### src/rtl/sm83_irq_dispatch_if.sv
// Signal bundle between the SM83 decoder/datapath (master) and the interrupt
// dispatch sequencer (slave).
interface sm83_irq_dispatch_if #(
  parameter int NUM_IRQ = 5
);
  logic               mcyc_en;
  logic               instr_boundary;
  logic               ctl_ei;
  logic               ctl_di;
  logic               ctl_reti;
  logic               ctl_halt;
  logic [NUM_IRQ-1:0] irq_src;
  logic               if_wr;
  logic               ie_wr;
  logic [7:0]         reg_wdata;
  logic [7:0]         if_q;
  logic [7:0]         ie_q;
  logic               ime_q;
  logic               halt_q;
  logic               disp_busy;
  logic               disp_sp_dec;
  logic               disp_mem_wr;
  logic               disp_wsel_msb;
  logic               disp_pc_load;
  logic [15:0]        disp_vector;

  modport master (
    output mcyc_en, instr_boundary, ctl_ei, ctl_di, ctl_reti, ctl_halt,
           irq_src, if_wr, ie_wr, reg_wdata,
    input  if_q, ie_q, ime_q, halt_q, disp_busy, disp_sp_dec, disp_mem_wr,
           disp_wsel_msb, disp_pc_load, disp_vector
  );

  modport slave (
    input  mcyc_en, instr_boundary, ctl_ei, ctl_di, ctl_reti, ctl_halt,
           irq_src, if_wr, ie_wr, reg_wdata,
    output if_q, ie_q, ime_q, halt_q, disp_busy, disp_sp_dec, disp_mem_wr,
           disp_wsel_msb, disp_pc_load, disp_vector
  );
endinterface

### src/rtl/sm83_irq_dispatch.sv
// SM83 interrupt controller: IF/IE/IME, EI delay, HALT wake-up and the
// 5 M-cycle dispatch sequence that pushes PC and jumps to the vector.
module sm83_irq_dispatch #(
  parameter int          NUM_IRQ  = 5,
  parameter logic [15:0] VEC_BASE = 16'h0040
) (
  input logic                clk,
  input logic                rst_n,
  sm83_irq_dispatch_if.slave bus
);

  localparam int SEL_W = (NUM_IRQ > 1) ? $clog2(NUM_IRQ) : 1;

  typedef enum logic [2:0] {IDLE, D1, D2, D3, D4, D5} state_t;

  state_t             state;
  logic [NUM_IRQ-1:0] if_flags;
  logic [7:0]         ie_mask;
  logic               ime;
  logic               ei_pend;
  logic               halt;
  logic               busy;
  logic               sp_dec;
  logic               mem_wr;
  logic               wsel_msb;
  logic               pc_load;
  logic [15:0]        vector;

  logic [NUM_IRQ-1:0] pending;
  logic [NUM_IRQ-1:0] if_next;
  logic [SEL_W-1:0]   sel;
  logic               any_pending;
  logic               start;

  // Lowest pending bit wins; the IF clear of a dispatch yields to a same-clk request.
  always_comb begin
    pending     = ie_mask[NUM_IRQ-1:0] & if_flags;
    any_pending = |pending;
    sel         = '0;
    for (int i = NUM_IRQ - 1; i >= 0; i--) begin
      if (pending[i]) sel = SEL_W'(i);
    end
    start   = (state == IDLE) && ime && any_pending && (bus.instr_boundary || halt);
    if_next = bus.if_wr ? bus.reg_wdata[NUM_IRQ-1:0] : if_flags;
    if (bus.mcyc_en && (state == D4) && any_pending) if_next[sel] = 1'b0;
    if_next = if_next | bus.irq_src;
  end

  always_ff @(posedge clk or negedge rst_n) begin
    if (!rst_n) begin
      if_flags <= '0;
      ie_mask  <= 8'h00;
    end else begin
      if_flags <= if_next;
      if (bus.ie_wr) ie_mask <= bus.reg_wdata;
    end
  end

  always_ff @(posedge clk or negedge rst_n) begin
    if (!rst_n) begin
      state    <= IDLE;
      ime      <= 1'b0;
      ei_pend  <= 1'b0;
      halt     <= 1'b0;
      busy     <= 1'b0;
      sp_dec   <= 1'b0;
      mem_wr   <= 1'b0;
      wsel_msb <= 1'b0;
      pc_load  <= 1'b0;
      vector   <= 16'h0000;
    end else if (bus.mcyc_en) begin
      sp_dec   <= 1'b0;
      mem_wr   <= 1'b0;
      wsel_msb <= 1'b0;
      pc_load  <= 1'b0;

      // A pending request always wakes the core, even with IME clear.
      if (any_pending) halt <= 1'b0;
      else if (bus.ctl_halt && (state == IDLE)) halt <= 1'b1;

      case (state)
        IDLE: begin
          if (start) begin
            state   <= D1;
            busy    <= 1'b1;
            ime     <= 1'b0;
            ei_pend <= 1'b0;
          end else if (bus.ctl_di) begin
            ime     <= 1'b0;
            ei_pend <= 1'b0;
          end else begin
            if (bus.ctl_reti || (ei_pend && bus.instr_boundary)) ime <= 1'b1;
            if (bus.ctl_ei) ei_pend <= 1'b1;
            else if (ei_pend && bus.instr_boundary) ei_pend <= 1'b0;
          end
        end
        D1: begin
          state  <= D2;
          sp_dec <= 1'b1;
        end
        D2: begin
          state    <= D3;
          sp_dec   <= 1'b1;
          mem_wr   <= 1'b1;
          wsel_msb <= 1'b1;
        end
        D3: begin
          state  <= D4;
          mem_wr <= 1'b1;
        end
        D4: begin
          // Pending is re-read here so an IE write done by the high-byte push can cancel the jump.
          state   <= D5;
          pc_load <= 1'b1;
          vector  <= any_pending ? (VEC_BASE + (16'(sel) << 3)) : 16'h0000;
        end
        D5: begin
          state <= IDLE;
          busy  <= 1'b0;
        end
        default: begin
          state <= IDLE;
          busy  <= 1'b0;
        end
      endcase
    end
  end

  assign bus.if_q          = {{(8 - NUM_IRQ){1'b1}}, if_flags};
  assign bus.ie_q          = ie_mask;
  assign bus.ime_q         = ime;
  assign bus.halt_q        = halt;
  assign bus.disp_busy     = busy;
  assign bus.disp_sp_dec   = sp_dec;
  assign bus.disp_mem_wr   = mem_wr;
  assign bus.disp_wsel_msb = wsel_msb;
  assign bus.disp_pc_load  = pc_load;
  assign bus.disp_vector   = vector;

endmodule
### src/flat_wrapper.sv
// flat-port wrapper written by rule: the top's interface ports become plain ports
module sm83_irq_dispatch_flat 
#(
  parameter int          NUM_IRQ  = 5,
  parameter logic [15:0] VEC_BASE = 16'h0040
)
  (clk, rst_n, bus_mcyc_en, bus_instr_boundary, bus_ctl_ei, bus_ctl_di, bus_ctl_reti, bus_ctl_halt, bus_irq_src, bus_if_wr, bus_ie_wr, bus_reg_wdata, bus_if_q, bus_ie_q, bus_ime_q, bus_halt_q, bus_disp_busy, bus_disp_sp_dec, bus_disp_mem_wr, bus_disp_wsel_msb, bus_disp_pc_load, bus_disp_vector);
  sm83_irq_dispatch_if #(.NUM_IRQ(NUM_IRQ)) bus_i ();
  input logic clk;
  input logic rst_n;
  input wire logic [$bits(bus_i.mcyc_en)-1:0] bus_mcyc_en;
  input wire logic [$bits(bus_i.instr_boundary)-1:0] bus_instr_boundary;
  input wire logic [$bits(bus_i.ctl_ei)-1:0] bus_ctl_ei;
  input wire logic [$bits(bus_i.ctl_di)-1:0] bus_ctl_di;
  input wire logic [$bits(bus_i.ctl_reti)-1:0] bus_ctl_reti;
  input wire logic [$bits(bus_i.ctl_halt)-1:0] bus_ctl_halt;
  input wire logic [$bits(bus_i.irq_src)-1:0] bus_irq_src;
  input wire logic [$bits(bus_i.if_wr)-1:0] bus_if_wr;
  input wire logic [$bits(bus_i.ie_wr)-1:0] bus_ie_wr;
  input wire logic [$bits(bus_i.reg_wdata)-1:0] bus_reg_wdata;
  output wire logic [$bits(bus_i.if_q)-1:0] bus_if_q;
  output wire logic [$bits(bus_i.ie_q)-1:0] bus_ie_q;
  output wire logic [$bits(bus_i.ime_q)-1:0] bus_ime_q;
  output wire logic [$bits(bus_i.halt_q)-1:0] bus_halt_q;
  output wire logic [$bits(bus_i.disp_busy)-1:0] bus_disp_busy;
  output wire logic [$bits(bus_i.disp_sp_dec)-1:0] bus_disp_sp_dec;
  output wire logic [$bits(bus_i.disp_mem_wr)-1:0] bus_disp_mem_wr;
  output wire logic [$bits(bus_i.disp_wsel_msb)-1:0] bus_disp_wsel_msb;
  output wire logic [$bits(bus_i.disp_pc_load)-1:0] bus_disp_pc_load;
  output wire logic [$bits(bus_i.disp_vector)-1:0] bus_disp_vector;
  assign bus_i.mcyc_en = bus_mcyc_en;
  assign bus_i.instr_boundary = bus_instr_boundary;
  assign bus_i.ctl_ei = bus_ctl_ei;
  assign bus_i.ctl_di = bus_ctl_di;
  assign bus_i.ctl_reti = bus_ctl_reti;
  assign bus_i.ctl_halt = bus_ctl_halt;
  assign bus_i.irq_src = bus_irq_src;
  assign bus_i.if_wr = bus_if_wr;
  assign bus_i.ie_wr = bus_ie_wr;
  assign bus_i.reg_wdata = bus_reg_wdata;
  assign bus_if_q = bus_i.if_q;
  assign bus_ie_q = bus_i.ie_q;
  assign bus_ime_q = bus_i.ime_q;
  assign bus_halt_q = bus_i.halt_q;
  assign bus_disp_busy = bus_i.disp_busy;
  assign bus_disp_sp_dec = bus_i.disp_sp_dec;
  assign bus_disp_mem_wr = bus_i.disp_mem_wr;
  assign bus_disp_wsel_msb = bus_i.disp_wsel_msb;
  assign bus_disp_pc_load = bus_i.disp_pc_load;
  assign bus_disp_vector = bus_i.disp_vector;
  sm83_irq_dispatch #(.NUM_IRQ(NUM_IRQ), .VEC_BASE(VEC_BASE)) u_core (.clk(clk), .rst_n(rst_n), .bus(bus_i));
endmodule
### config.mk
export PLATFORM = ihp-sg13g2
export DESIGN_NAME = sm83_irq_dispatch_flat
export DESIGN_NICKNAME = d
export VERILOG_FILES = /design/src/rtl/sm83_irq_dispatch_if.sv /design/src/rtl/sm83_irq_dispatch.sv /design/src/flat_wrapper.sv
export SDC_FILE = /design/constraint.sdc
export NUM_CORES = 1
export LEC_CHECK = 0
export ABC_AREA = 1
export BUFFER_PORTS_ARGS = -buffer_cell sg13g2_buf_2
export CELL_PAD_IN_SITES_DETAIL_PLACEMENT = 1
export CELL_PAD_IN_SITES_GLOBAL_PLACEMENT = 2
export CORE_MARGIN = 20
export CORE_UTILIZATION = 32
export CTS_CLUSTER_DIAMETER = 200
export CTS_CLUSTER_SIZE = 4
export DETAILED_ROUTE_END_ITERATION = 6
export GPL_ROUTABILITY_DRIVEN = 0
export GPL_TIMING_DRIVEN = 0
export PLACE_DENSITY = 0.95
export SYNTH_ARGS = -nofsm -noshare
export SYNTH_HDL_FRONTEND = slang
export SYNTH_SLANG_ARGS = --single-unit
export TNS_END_PERCENT = 100
### constraint.sdc
create_clock -name clk -period 2.2 [get_ports clk]
set_clock_uncertainty 0.2 [all_clocks]
set_input_delay 0.22 -clock clk [delete_from_list [all_inputs] [get_ports clk]]
set_output_delay 0.22 -clock clk [all_outputs]
set_load 0.005 [all_outputs]
# Word level (Yosys, flattened, before mapping)
# Cells that the tools add are included.
dict set report word_totals {
  out_inout_bits 39
  register_bits 40
  in_bits 23
  wordCells 76
}
dict set report classes {
  n_mux 27
  add_sub_neg 1
  eq_ne 5
  bitwise_logic 5
  magnitude_cmp 2
  n_reduce_logical 24
}
# op n
set ops {}
lappend ops {{$mux W3} 6}
lappend ops {{$mux W16} 1}
lappend ops {{$mux W1} 15}
lappend ops {{$pmux W3 S5} 1}
lappend ops {{$and A5 B5 Y5} 2}
lappend ops {{$mux W5} 2}
lappend ops {{$reduce_and A3 Y1} 3}
lappend ops {{$add A7 B6 Y8 const A} 1}
lappend ops {{$logic_and A1 B1 Y1} 8}
lappend ops {{$eq A3 B2 Y1 const B} 2}
lappend ops {{$reduce_and A2 Y1} 3}
lappend ops {{$not A5 Y5} 1}
lappend ops {{$or A5 B5 Y5} 1}
lappend ops {{$reduce_or A5 Y1} 1}
lappend ops {{$lt A3 B4 Y1 const B} 1}
lappend ops {{$reduce_bool A4 Y1} 1}
lappend ops {{$reduce_or A2 Y1} 2}
lappend ops {{$reduce_or A4 Y1} 1}
lappend ops {{$demux W1 S3} 1}
lappend ops {{$eq A3 B1 Y1 const B} 1}
lappend ops {{$eq A3 B3 Y1 const B} 1}
lappend ops {{$ge A3 B1 Y1 const B} 1}
lappend ops {{$logic_not A3 Y1} 1}
lappend ops {{$reduce_bool A3 Y1} 1}
lappend ops {{5 further kinds} 6}

# Logic depth before layout (Yosys ltp)
# Gate-level depths: netlist (run 1).
dict set report logic_depth {
  depth_word 14
  depth_mapped 9
  ltp_nobuf 9
}

# Worst setup path after synthesis (run 1)
# Ideal clock, no wire load.
dict set report synth_timing {
  path_kind {register to register}
  from {reg u_core.state[0]}
  to {reg u_core.if_flags[4]}
  n_path_buf 0
  arrival_time_ns 0.759
  slack_ns 1.122
  required_ns 1.881
  path_stages_with_launch 6
  setup_ns 0.119
  period_less_slack_ns 1.078
  cell_sequence {dfrbpq_1 > nor2_2 > nand3_1 > nor2_1 > nand3b_1 > a21o_1}
}
dict set report synth_via {
  elab_chain_cells 5
}
# element line_no
set synth_rtl {}
lappend synth_rtl {{start, declared} sm83_irq_dispatch.sv:16} ;# state_t state;
lappend synth_rtl {{start signal, assigned} sm83_irq_dispatch.sv:61} ;# state <= IDLE;
lappend synth_rtl {{start signal, assigned} sm83_irq_dispatch.sv:84} ;# state <= D1;
lappend synth_rtl {{start signal, assigned} sm83_irq_dispatch.sv:98} ;# state <= D2;
lappend synth_rtl {{$eq A3 B3 Y1} sm83_irq_dispatch.sv:45} ;# if (bus.mcyc_en && (state == D4) && any_pending) if_next[sel] = 1'b0;
lappend synth_rtl {{$logic_and A1 B1 Y1 (2 in a row)} sm83_irq_dispatch.sv:45}
lappend synth_rtl {{$mux W5} sm83_irq_dispatch.sv:45}
lappend synth_rtl {{$or A5 B5 Y5} sm83_irq_dispatch.sv:46} ;# if_next = if_next | bus.irq_src;
lappend synth_rtl {{via u_core.if_next[4]} sm83_irq_dispatch.sv:30} ;# logic [NUM_IRQ-1:0] if_next;
lappend synth_rtl {{end signal, assigned} sm83_irq_dispatch.sv:54} ;# if_flags <= if_next;
lappend synth_rtl {{end, declared} sm83_irq_dispatch.sv:17} ;# logic [NUM_IRQ-1:0] if_flags;
# The timed path passes the listed nets, and every way through them passes these cells.
# A chain may end at the register's enable or synchronous reset.

# Worst setup path after layout (run 1)
dict set report layout_timing {
  from {reg u_core.state[0]}
  to {reg u_core.if_flags[1]}
}
# Same word-level chain as after synthesis.

==> run summary, run 1 <==
Detailed routing
- WL Metal2: 3160 um
- Metal3 wire length: 2210 um
- drt via density: 4.97
- total length of routed wires: 5410 um
- 1st-iter DRT viols: 55
- antenna-violating nets left: 0
- wire length per cell after detailed routing: 24.9 um
- total number of vias: 1078
- Metal4 wirelength from detailed routing: 31 um
- Initial DRT Pass Iterations: 4
- DRC violations left: 0

Synth
- share of synthesized area occupied by flip-flops and latches: 0.570
- distinct cell type count of the synthesized netlist: 18
- FF+latch count, synth: 28
- mean area per synthesized cell: 17.1 um2
- fraction of synthesized cell area taken by the top area cell type: 0.570
- Post-Synthesis Cell Area: 2410 um2
- cell count after synthesis: 141
- YS warnings: 1
- Yosys top cell by area: dfrbpq_1
- largest cells by area after synthesis: dfrbpq_1 (57%), mux2_1 (11%), nand2_1 (6.0%)

Global route
- Metal4 Use GR: 0
- vias in the first global route: 1232
- most congested layer reported by global routing: Metal2
- global-route wire length before repair: 8190 um
- Metal2 track utilization from global routing: 0.130
- overflow left after global routing: 0
- antenna violations before repair: 0
- GR Util All Layers: 0.0478
- largest net degree at the start of global routing: 9
- routing usage on Metal3: 0.0689

Timing
- crit share post-route: 0.581
- highest attainable clock frequency: 782 MHz
- pins over their fanout limit: 0
- Pins Over Slew Limit: 0
- transition at the pin with the smallest max-transition slack: 247 ps
- setup total negative slack: 0 ps
- Slew Limit Headroom: 0.902
- final count of hold timing violations: 0
- post-layout min period: 1280 ps
- RSZ-0062 raised after global routing: no
- setup violators final: 0

CTS
- H-tree Lvls: 2
- clock edge transition at the registers on the reported setup and hold paths: 50 ps
- CTS root buffer: buf_4
- clock buffers created by TritonCTS: 5
- clock sinks: 28
- Clock Tree Buf Depth: 2
- worst skew pair latency: 200 ps
- # resized after CTS: 0
- clock tree from TritonCTS: built

Finish
- fillcell total: 518
- number of diodes: 0
- area overhead of the layout relative to synthesis: 30.4%
- Final Cell Area: 3140 um2
- fraction of final layout cells sized beyond drive strength 1: 0.240
- Final Net Count: 242

Setup path
- CP Data Required Time: 2080 ps
- Worst Path Arrival: 1160 ps
- maximum fanout encountered on the critical timing path: 6
- Critical Path Source Type: register
- Worst Setup End Kind: register
- Crit Path Category: register to register

Die
- number of well-tap cells placed: 0
- Ports: 62
- Die Width: 127 um
- row cnt: 22
- die span in y: 127 um
- CORE AREA: 7190 um2
- die area: 16100 um2
- initial core utilization: 0.335

Outcome
- status: finished clean

Power and ir drop
- leakage power figure: 248 nW
- Design Power: 0.00139 W
- power density of the placed cells: 444 nW/um2
- Peak supply drop: 0.00166 V

Placed design
- Detailed Place HPWL: 4430 um
- Post-DP Area: 2950 um2
- port bufs: 45

Worst hold path
- type of the worst min-delay path: primary input to register

Flow run
- number of maximum-capacitance violations: 0

## critical path: stages, from the launching register on
cell and delay, ps:
dfrbpq_1 230, nor2_2 110, nand3_1 180, inv_2 120
nand3_1 120, o21ai_1 130, nand2b_1 70
## layout make-up
type | instances | area (um2) | area share
Sequential cell | 28 | 1370 | 0.437
Multi-Input combinational cell | 77 | 804 | 0.256
Timing Repair Buffer | 58 | 566 | 0.180
Buffer | 17 | 123 | 0.0393
Tie cell | 15 | 109 | 0.0347
Inverter | 17 | 94.3 | 0.0300
Clock buffer | 5 | 72.6 | 0.0231
## placed cells by master (no fill, tap or decap), drive strengths merged
cell         count
buf             73
dfrbpq          28
nand2           20
inv             17
mux2            14
o21ai           13
tielo           12
a21oi           10
dlygate4sd3      7
nand3            6
nor2             4
nand2b           3
a21o             3
tiehi            3
nand3b           2
nor2b            1
nor3             1
## cells in the mapped netlist
cell type  count
a21o_1         3
a21oi_1       10
buf_1         17
dfrbpq_1      28
inv_1         16
inv_2          1
mux2_1        14
nand2_1       20
nand2b_1       3
nand3_1        6
nand3b_1       2
nor2_1         3
nor2_2         1
nor2b_1        1
nor3_1         1
o21ai_1       13
tiehi          1
tielo          1
## layer usage
metal   up-vias  part of all wire
Metal5        -                 0
Metal4        0            0.0057
Metal3        8              0.41
Metal2      464              0.58
Metal1      606                 -
## worst paths after layout
kind                                      start                   end  slack, ps  cells after the start
min in group asynchronous                 rst_n    u_core.if_flags[2]        300                      3
hold reg to reg            u_core.bus.disp_busy  u_core.bus.disp_busy         90                      2
hold / removal               bus_instr_boundary      u_core.bus.ime_q         10                      3
setup / recovery                u_core.state[0]    u_core.if_flags[1]        920                      6
setup reg to reg                u_core.state[0]    u_core.if_flags[1]        920                      6
max in group asynchronous                 rst_n    u_core.bus.ie_q[7]       1370                      3
## report_power, final
group,switching [W],internal [W]
clock network,0.000103,0.0000841
registers,0.0000574,0.000853
logic,0.000148,0.000148
total,0.000308,0.00108
## state kept, by name, summed over array words and instances (netlist names)
name                      cells
u_core.ei_pend                1
u_core.bus.disp_pc_load       1
u_core.bus.disp_mem_wr        1
u_core.bus.disp_busy          1
u_core.bus.disp_sp_dec        1
u_core.bus.disp_wsel_msb      1
u_core.if_flags               5
u_core.bus.disp_vector        4
u_core.bus.ie_q               8
u_core.state                  3
u_core.bus.halt_q             1
u_core.bus.ime_q              1
## logic make-up (layout without fill, tap and decap cells)
logic type      count (synthesis)  after routing  synth area share
compound gates                 26             26             0.102
buf+inv                        34             97            0.0904
flops                          28             28             0.570
mux                            14             14             0.106
other cells                     2             15           0.00603
simple gates                   37             37             0.126
## metrics by stage
stage               utilization  hold WS [ps]  worst slack [ps]  cells
floorplan                     -          69.3              1120    154
global placement          0.405          77.7               936    199
detailed placement        0.411          82.4               922    205
CTS                       0.435          4.54               900    216
global route              0.437          15.9               784    217
finish                    0.437          14.7               921    217
## timing repair
| item | CTS | global route |
|---|---|---|
| setup endpoints to repair | 0 | 0 |
| hold buffers | 6 | 1 |
| hold endpoints to repair | 6 | 1 |
| setup buffers | 0 | 0 |
No activity file was read; power rests on OpenSTA's default activity.
==> run 2: changes to the inputs <==
- ABC_AREA: 1 -> 0
- PLACE_DENSITY: 0.95 -> 0.94
- clock period: 2.2 -> 1.2 ns (I/O delays scaled with it)
==> run summary, run 2 <==
Power and ir drop
- leakage power figure: 269 nW, +8.4%
- Design Power: 0.00290 W, +110%
- Peak supply drop: 0.00565 V, +240%
- switching power: 0.000682 W, +120%
- internal power contribution: 0.00222 W, +100%
- sequential fraction of design power: 0.581, -0.072
- part of the power in combinational logic: 0.297, +0.084
- switching share of power: 0.235, +0.0141
- power density of the placed cells: 805 nW/um2, +82%
- clock network power share: 0.121, -0.013

Worst hold path
- Hold Crit Depth: 4, +1
- worst hold endpoint: u_core.bus.ime_q
- origin of the worst min-delay path: bus_ctl_reti
- type of the worst min-delay path: primary input to register

Synth
- main combinational cell family by area after synthesis: simple AND/OR/NAND/NOR gates
- post-synthesis simple-gate area fraction: 0.163, +0.0368
- fraction of synthesized cell area in xor and xnor cells: 0.00542, +0.00542
- multiplexer fraction of the synthesized cell area: 0.0881, -0.0174
- distinct cell type count of the synthesized netlist: 29, +11
- mean area per synthesized cell: 17.7 um2, +3.9%
- YS warnings: 1, unchanged
- most common cell in the synthesized netlist: dfrbpq_1
- share of synthesized area occupied by flip-flops and latches: 0.512, -0.0575
- cell count after synthesis: 151, +7.1%
- fraction of synthesized cell area taken by the top area cell type: 0.512, -0.0575
- area fraction in compound gates after synthesis: 0.116, +0.0140
- top_reg_cell synth: dfrbpq_1
- FF+latch count, synth: 28, unchanged
- largest cells by area after synthesis: dfrbpq_1 (51%), mux2_1 (8.8%), buf_1 (4.9%)
- Yosys top cell by area: dfrbpq_1
- Post-Synthesis Cell Area: 2680 um2, +11%
- leading cell types by count after synthesis: dfrbpq_1 (28), buf_1 (18), mux2_1 (13), o21ai_1 (12), nand2_1 (11)

Finish
- highest-count cells in the layout ignoring fill and taps: buf_2 (45), buf_1 (30), dfrbpq_1 (25)
- max reg flops: 8, unchanged
- number of diodes: 0, unchanged
- fraction of final layout cells sized beyond drive strength 1: 0.262, +0.0227
- most common cell after layout, fill and taps aside: buf_2
- Final Net Count: 269, +11%
- fillcell total: 565, +9.1%
- area overhead of the layout relative to synthesis: 34.3%
- sequential standard cell area: 1380 um2, +0.40%
- area of combinational cells with multiple inputs: 1000 um2, +25%
- final standard cell count with taps included and fillers excluded: 244, +12%

Setup path
- worst r2r path cells: 5, -1
- slack of the worst reg-to-reg path: 50 ps, -870 ps
- Critical Path Source Type: register
- Worst Path Arrival: 1040 ps, -120 ps
- Crit Reg-Reg Endpoint: u_core.if_flags[3]
- CP Data Required Time: 1090 ps, -990 ps
- Crit Path Category: register to register
- maximum fanout encountered on the critical timing path: 8, +2
- startpoint of the worst-slack reg-to-reg timing path: u_core.state[2]
- Worst Setup End Kind: register

Timing
- highest attainable clock frequency: 870 MHz, +11%
- Slew Limit Headroom: 0.906, +0.00474
- post-layout min period: 1150 ps, -130 ps
- setup violators final: 0, unchanged
- pins over their fanout limit: 0, unchanged
- final count of hold timing violations: 0, unchanged
- Pins Over Slew Limit: 0, unchanged
- RSZ-0062 raised after global routing: yes
- transition at the pin with the smallest max-transition slack: 235 ps, -11.9 ps
- crit share post-route: 0.958, +0.376

Global route
- vias in the first global route: 1356, +10%
- largest net degree at the start of global routing: 9, unchanged
- global-route wire length before repair: 9780 um, +19%
- GR Util All Layers: 0.0518, +0.00397
- overflow left after global routing: 0, unchanged
- antenna violations before repair: 0, unchanged

Placed design
- port bufs: 44, -2.2%
- Detailed Place HPWL: 4860 um, +9.7%
- number of placed instances, taps included: 217, +5.9%

Detailed routing
- Initial DRT Pass Iterations: 4, unchanged
- drt via density: 5.11, +3.0%
- total number of vias: 1248, +16%
- antenna-violating nets left: 0, unchanged
- Metal3 wire length: 2780 um, +26%
- DRC violations left: 0, unchanged
- WL Metal2: 3650 um, +15%
- 1st-iter DRT viols: 57, +3.6%
- total length of routed wires: 6460 um, +19%
- wire length per cell after detailed routing: 26.5 um, +6.2%
- Metal4 wirelength from detailed routing: 27 um, -13%

CTS
- clock buffers created by TritonCTS: 5, unchanged
- H-tree Lvls: 2, unchanged
- Clock Tree Buf Depth: 2, unchanged
- worst skew pair latency: 200 ps, about the same
- CTS root buffer: buf_4
- clock sinks: 28, unchanged
- clock edge transition at the registers on the reported setup and hold paths: 50 ps, about the same
- clock tree from TritonCTS: built

Die
- row cnt: 23, +4.5%
- Ports: 62, unchanged
- die area: 17300 um2, +7.6%
- CORE AREA: 7930 um2, +10%
- die span in y: 131 um, +3.7%
- initial core utilization: 0.338, +0.00266
- number of well-tap cells placed: 0, unchanged
- Die Width: 131 um, +3.7%

Flow run
- number of maximum-capacitance violations: 0, unchanged

Outcome
- status: finished clean

## run 2: changes by cell type after synthesis, sizes merged, moves of 2 or more
| cell | delta |
|---|---|
| or2 | +2 |
| buf | +4 |
| a21o | +4 |
| inv | -8 |
| and2 | +4 |
| nand4 | +3 |
| or3 | +2 |
| a22oi | +3 |
| nor2b | +6 |
| nand2 | -8 |
## run 2: cells by family after synthesis
| group | Yosys count |
|---|---|
| xor+xnor | 1 |
| simple gates | 46 |
| mux | 13 |
| buf+inv | 30 |
| flops | 28 |
| compound gates | 31 |
| other cells | 2 |
## run 2: layout make-up
type                            count  share of cell area
Timing Repair Buffer               78               0.238
Sequential cell                    28               0.383
Clock buffer                        5              0.0202
Buffer                             18              0.0363
Tie cell                           15              0.0303
Inverter                            9              0.0136
Multi-Input combinational cell     91               0.279
## run 2: what timing repair did
action / 4_1_cts / 5_1_grt
hold endpoints to repair: 16 / 0
pin swaps: 4 / 3
hold buffers: 16 / 0
setup buffers: 2 / 7
setup endpoints to repair: 13 / 11
resized for setup: 12 / 4
## run 2: how the worst max path moves through the flow
| stage | startpoint | endpoint | slack [ps] | depth (start not counted) |
|---|---|---|---|---|
| 4_1_cts | u_core.state[0] | u_core.if_flags[3] | 5 | 6 |
| 3_3_place_gp | u_core.state[2] | u_core.if_flags[3] | -8 | 5 |
| 6_report | u_core.state[2] | u_core.if_flags[3] | 50 | 5 |
| 2_1_floorplan | u_core.state[2] | u_core.if_flags[3] | 90 | 5 |
| 5_1_grt | u_core.state[2] | u_core.if_flags[3] | -30 | 5 |
| 3_5_place_dp | u_core.state[2] | u_core.bus.disp_vector[5] | -280 | 7 |
## run 2: metal layers
layer   global-route usage  part of all wire  up-vias
Metal4                   0            0.0042        0
Metal5                   0                 0        -
Metal1                   -                 -      693
Metal3              0.0805              0.43        8
Metal2               0.133              0.56      547
## run 2: critical path: stages, from the launching register on
cell	delay, ps
dfrbpq_2	210
buf_8	80
nor2b_2	110
and4_1	180
nand4_1	120
a21o_1	130
## run 2: per-stage QoR
| step | hold slack (ps) | area [um2] | worst slack (ps) | util | TNS, ps |
|---|---|---|---|---|---|
| global route | 19.0 | 3600 | -34.0 | 0.454 | -41.7 |
| detailed placement | 83.1 | 3240 | -283 | 0.408 | -2930 |
| floorplan | 13.3 | 2770 | 87.7 | - | 0 |
| global placement | 72.0 | 3170 | -7.74 | 0.400 | -7.74 |
| CTS | 5.58 | 3570 | 5.28 | 0.450 | 0 |
| finish | 1.54 | 3600 | 50.6 | 0.454 | 0 |
## run 2: power groups by stage
stage / clock (W) / combinational [W] / sequential (W)
2_1_floorplan: 0 / 0.000559 / 0.00168
3_3_place_gp: 0 / 0.000818 / 0.00168
3_5_place_dp: 0 / 0.000866 / 0.00169
4_1_cts: 0.000360 / 0.000872 / 0.00169
5_1_grt: 0.000392 / 0.000955 / 0.00171
6_report: 0.000351 / 0.000861 / 0.00168
==> run 3: changes to the inputs <==
--- a/config.mk
+++ b/config.mk
@@ -11,2 +11,3 @@
 export CELL_PAD_IN_SITES_GLOBAL_PLACEMENT = 2
+export CORE_ASPECT_RATIO = 1.2
 export CORE_MARGIN = 20
==> constraint.sdc (replaced) <==
create_clock -name clk -period 1.2 [get_ports clk]
set_clock_uncertainty 0.2 [all_clocks]
set_input_delay 0.24 -clock clk [delete_from_list [all_inputs] [get_ports clk]]
set_output_delay 0.24 -clock clk [all_outputs]
set_load 0.005 [all_outputs]
==> run summary, run 3 (synthesized netlist as in run 2, its figures left out) <==
Outcome
- status: finished clean

CTS
- H-tree Lvls: 2, unchanged
- clock buffers created by TritonCTS: 5, unchanged
- clock sinks: 28, unchanged
- clock edge transition at the registers on the reported setup and hold paths: 50 ps, about the same
- CTS root buffer: buf_4
- clock tree from TritonCTS: built
- Clock Tree Buf Depth: 2, unchanged
- worst skew pair latency: 200 ps, about the same

Finish
- area overhead of the layout relative to synthesis: 28.9%
- Final Cell Area: 3450 um2, -4.0%
- area of combinational cells with multiple inputs: 1010 um2, +0.18%
- final standard cell count with taps included and fillers excluded: 237, -2.9%
- most common cell after layout, fill and taps aside: buf_2
- Final Net Count: 262, -2.6%
- highest-count cells in the layout ignoring fill and taps: buf_2 (47), buf_1 (33), dfrbpq_1 (25)
- fraction of final layout cells sized beyond drive strength 1: 0.283, +0.0204
- number of diodes: 0, unchanged
- max reg flops: 8, unchanged
- fillcell total: 565, unchanged
- sequential standard cell area: 1380 um2, unchanged

Timing
- setup total negative slack: 0 ps, unchanged
- pins over their fanout limit: 0, unchanged
- Pins Over Slew Limit: 0, unchanged
- post-layout min period: 1150 ps, +5.56 ps
- setup violators final: 0, unchanged
- final count of hold timing violations: 0, unchanged
- crit share post-route: 0.962, +0.00464
- highest attainable clock frequency: 866 MHz, -0.48%
- worst hold-check slack: 6.32 ps, +4.78 ps
- transition at the pin with the smallest max-transition slack: 237 ps, +2.45 ps
- Slew Limit Headroom: 0.905, -0.000979

Global route
- antenna violations before repair: 0, unchanged
- largest net degree at the start of global routing: 9, unchanged
- global-route wire length before repair: 9530 um, -2.6%
- vias in the first global route: 1327, -2.1%
- overflow left after global routing: 0, unchanged
- GR Util All Layers: 0.0515, -0.000272

Flow run
- number of maximum-capacitance violations: 0, unchanged

Setup path
- Critical Path Source Type: register
- slack of the worst reg-to-reg path: 50 ps, about the same
- CP Data Required Time: 1080 ps, about the same
- Crit Path Category: register to register
- Worst Path Arrival: 1040 ps, about the same
- maximum fanout encountered on the critical timing path: 8, unchanged
- Worst Setup End Kind: register

Placed design
- number of placed instances, taps included: 218, +0.46%
- Post-DP Area: 3240 um2, +0.22%
- port bufs: 44, unchanged
- Detailed Place HPWL: 5030 um, +3.4%

Power and ir drop
- leakage power figure: 271 nW, +0.81%
- Design Power: 0.00288 W, -0.63%
- power density of the placed cells: 834 nW/um2, +3.5%
- Peak supply drop: 0.00391 V, -31%

Detailed routing
- Metal4 wirelength from detailed routing: 89 um, +230%
- drt via density: 5.22, +2.0%
- total length of routed wires: 6430 um, -0.36%
- Metal3 wire length: 2680 um, -3.7%
- antenna-violating nets left: 0, unchanged
- WL Metal2: 3670 um, +0.52%
- DRC violations left: 0, unchanged
- total number of vias: 1237, -0.88%
- wire length per cell after detailed routing: 27.1 um, +2.6%
- Initial DRT Pass Iterations: 4, unchanged
- 1st-iter DRT viols: 45, -21%

Die
- initial core utilization: 0.341, +0.00351
- CORE AREA: 7850 um2, -1.0%
- die span in y: 140 um, +6.6%
- Ports: 62, unchanged
- row cnt: 25, +8.7%
- Die Width: 124 um, -6.1%
- number of well-tap cells placed: 0, unchanged
- die area: 17300 um2, +0.18%

Worst hold path
- type of the worst min-delay path: primary input to register

run 3: through the flow:
| stage | util | setup WS (ps) |
|---|---|---|
| after floorplan | - | 87.7 |
| after global placement | 0.404 | -77.1 |
| after detailed placement | 0.413 | -297 |
| after CTS | 0.438 | 5.45 |
| after global routing | 0.440 | -5.54 |
| final | 0.440 | 45.0 |
run 3: metal layers:
metal,GRT usage,vias to the layer above,part of all wire
Metal1,-,681,-
Metal5,0,-,0
Metal2,0.137,544,0.57
Metal4,0,0,0.014
Metal3,0.0767,12,0.42
run 3: power breakdown:
part	total, W	internal (W)	switching (W)
Clock	0.000350	0.000154	0.000195
Sequential	0.00169	0.00158	0.000113
Combinational	0.000841	0.000466	0.000375
Total	0.00288	0.00220	0.000682
run 3: area by class of cell:
cell class / instances / share of cell area
inverter: 9 / 0.0142
multi-input combinational: 91 / 0.291
buffer: 18 / 0.0378
timing repair buffer: 71 / 0.205
clock buffer: 5 / 0.0210
sequential: 28 / 0.399
tie: 15 / 0.0315
run 3: worst paths after layout:
check                                startpoint                    to  cells after the start
setup / recovery                u_core.state[2]    u_core.if_flags[2]                      6
hold / removal                   bus_irq_src[3]    u_core.if_flags[3]                      2
setup reg to reg                u_core.state[2]    u_core.if_flags[2]                      6
hold reg to reg            u_core.bus.disp_busy  u_core.bus.disp_busy                      2
max in group asynchronous                 rst_n    u_core.if_flags[2]                      3
min in group asynchronous                 rst_n       u_core.state[2]                      3
run 3: critical path, cell delays in order, from the launching register on:
cell and delay, ps:
dfrbpq_2 210, buf_8 90, nor2b_2 110, and4_1 180, buf_2 90, a21oi_2 50
or2_1 110
run 3: repair_timing:
item                                    4_1_cts  5_1_grt
resized for setup                            14        5
pin swaps                                     4        6
endpoints found under the hold margin         3        1
hold buffers                                  3        1
setup buffers                                 8        5
endpoints found under the setup margin       13       11
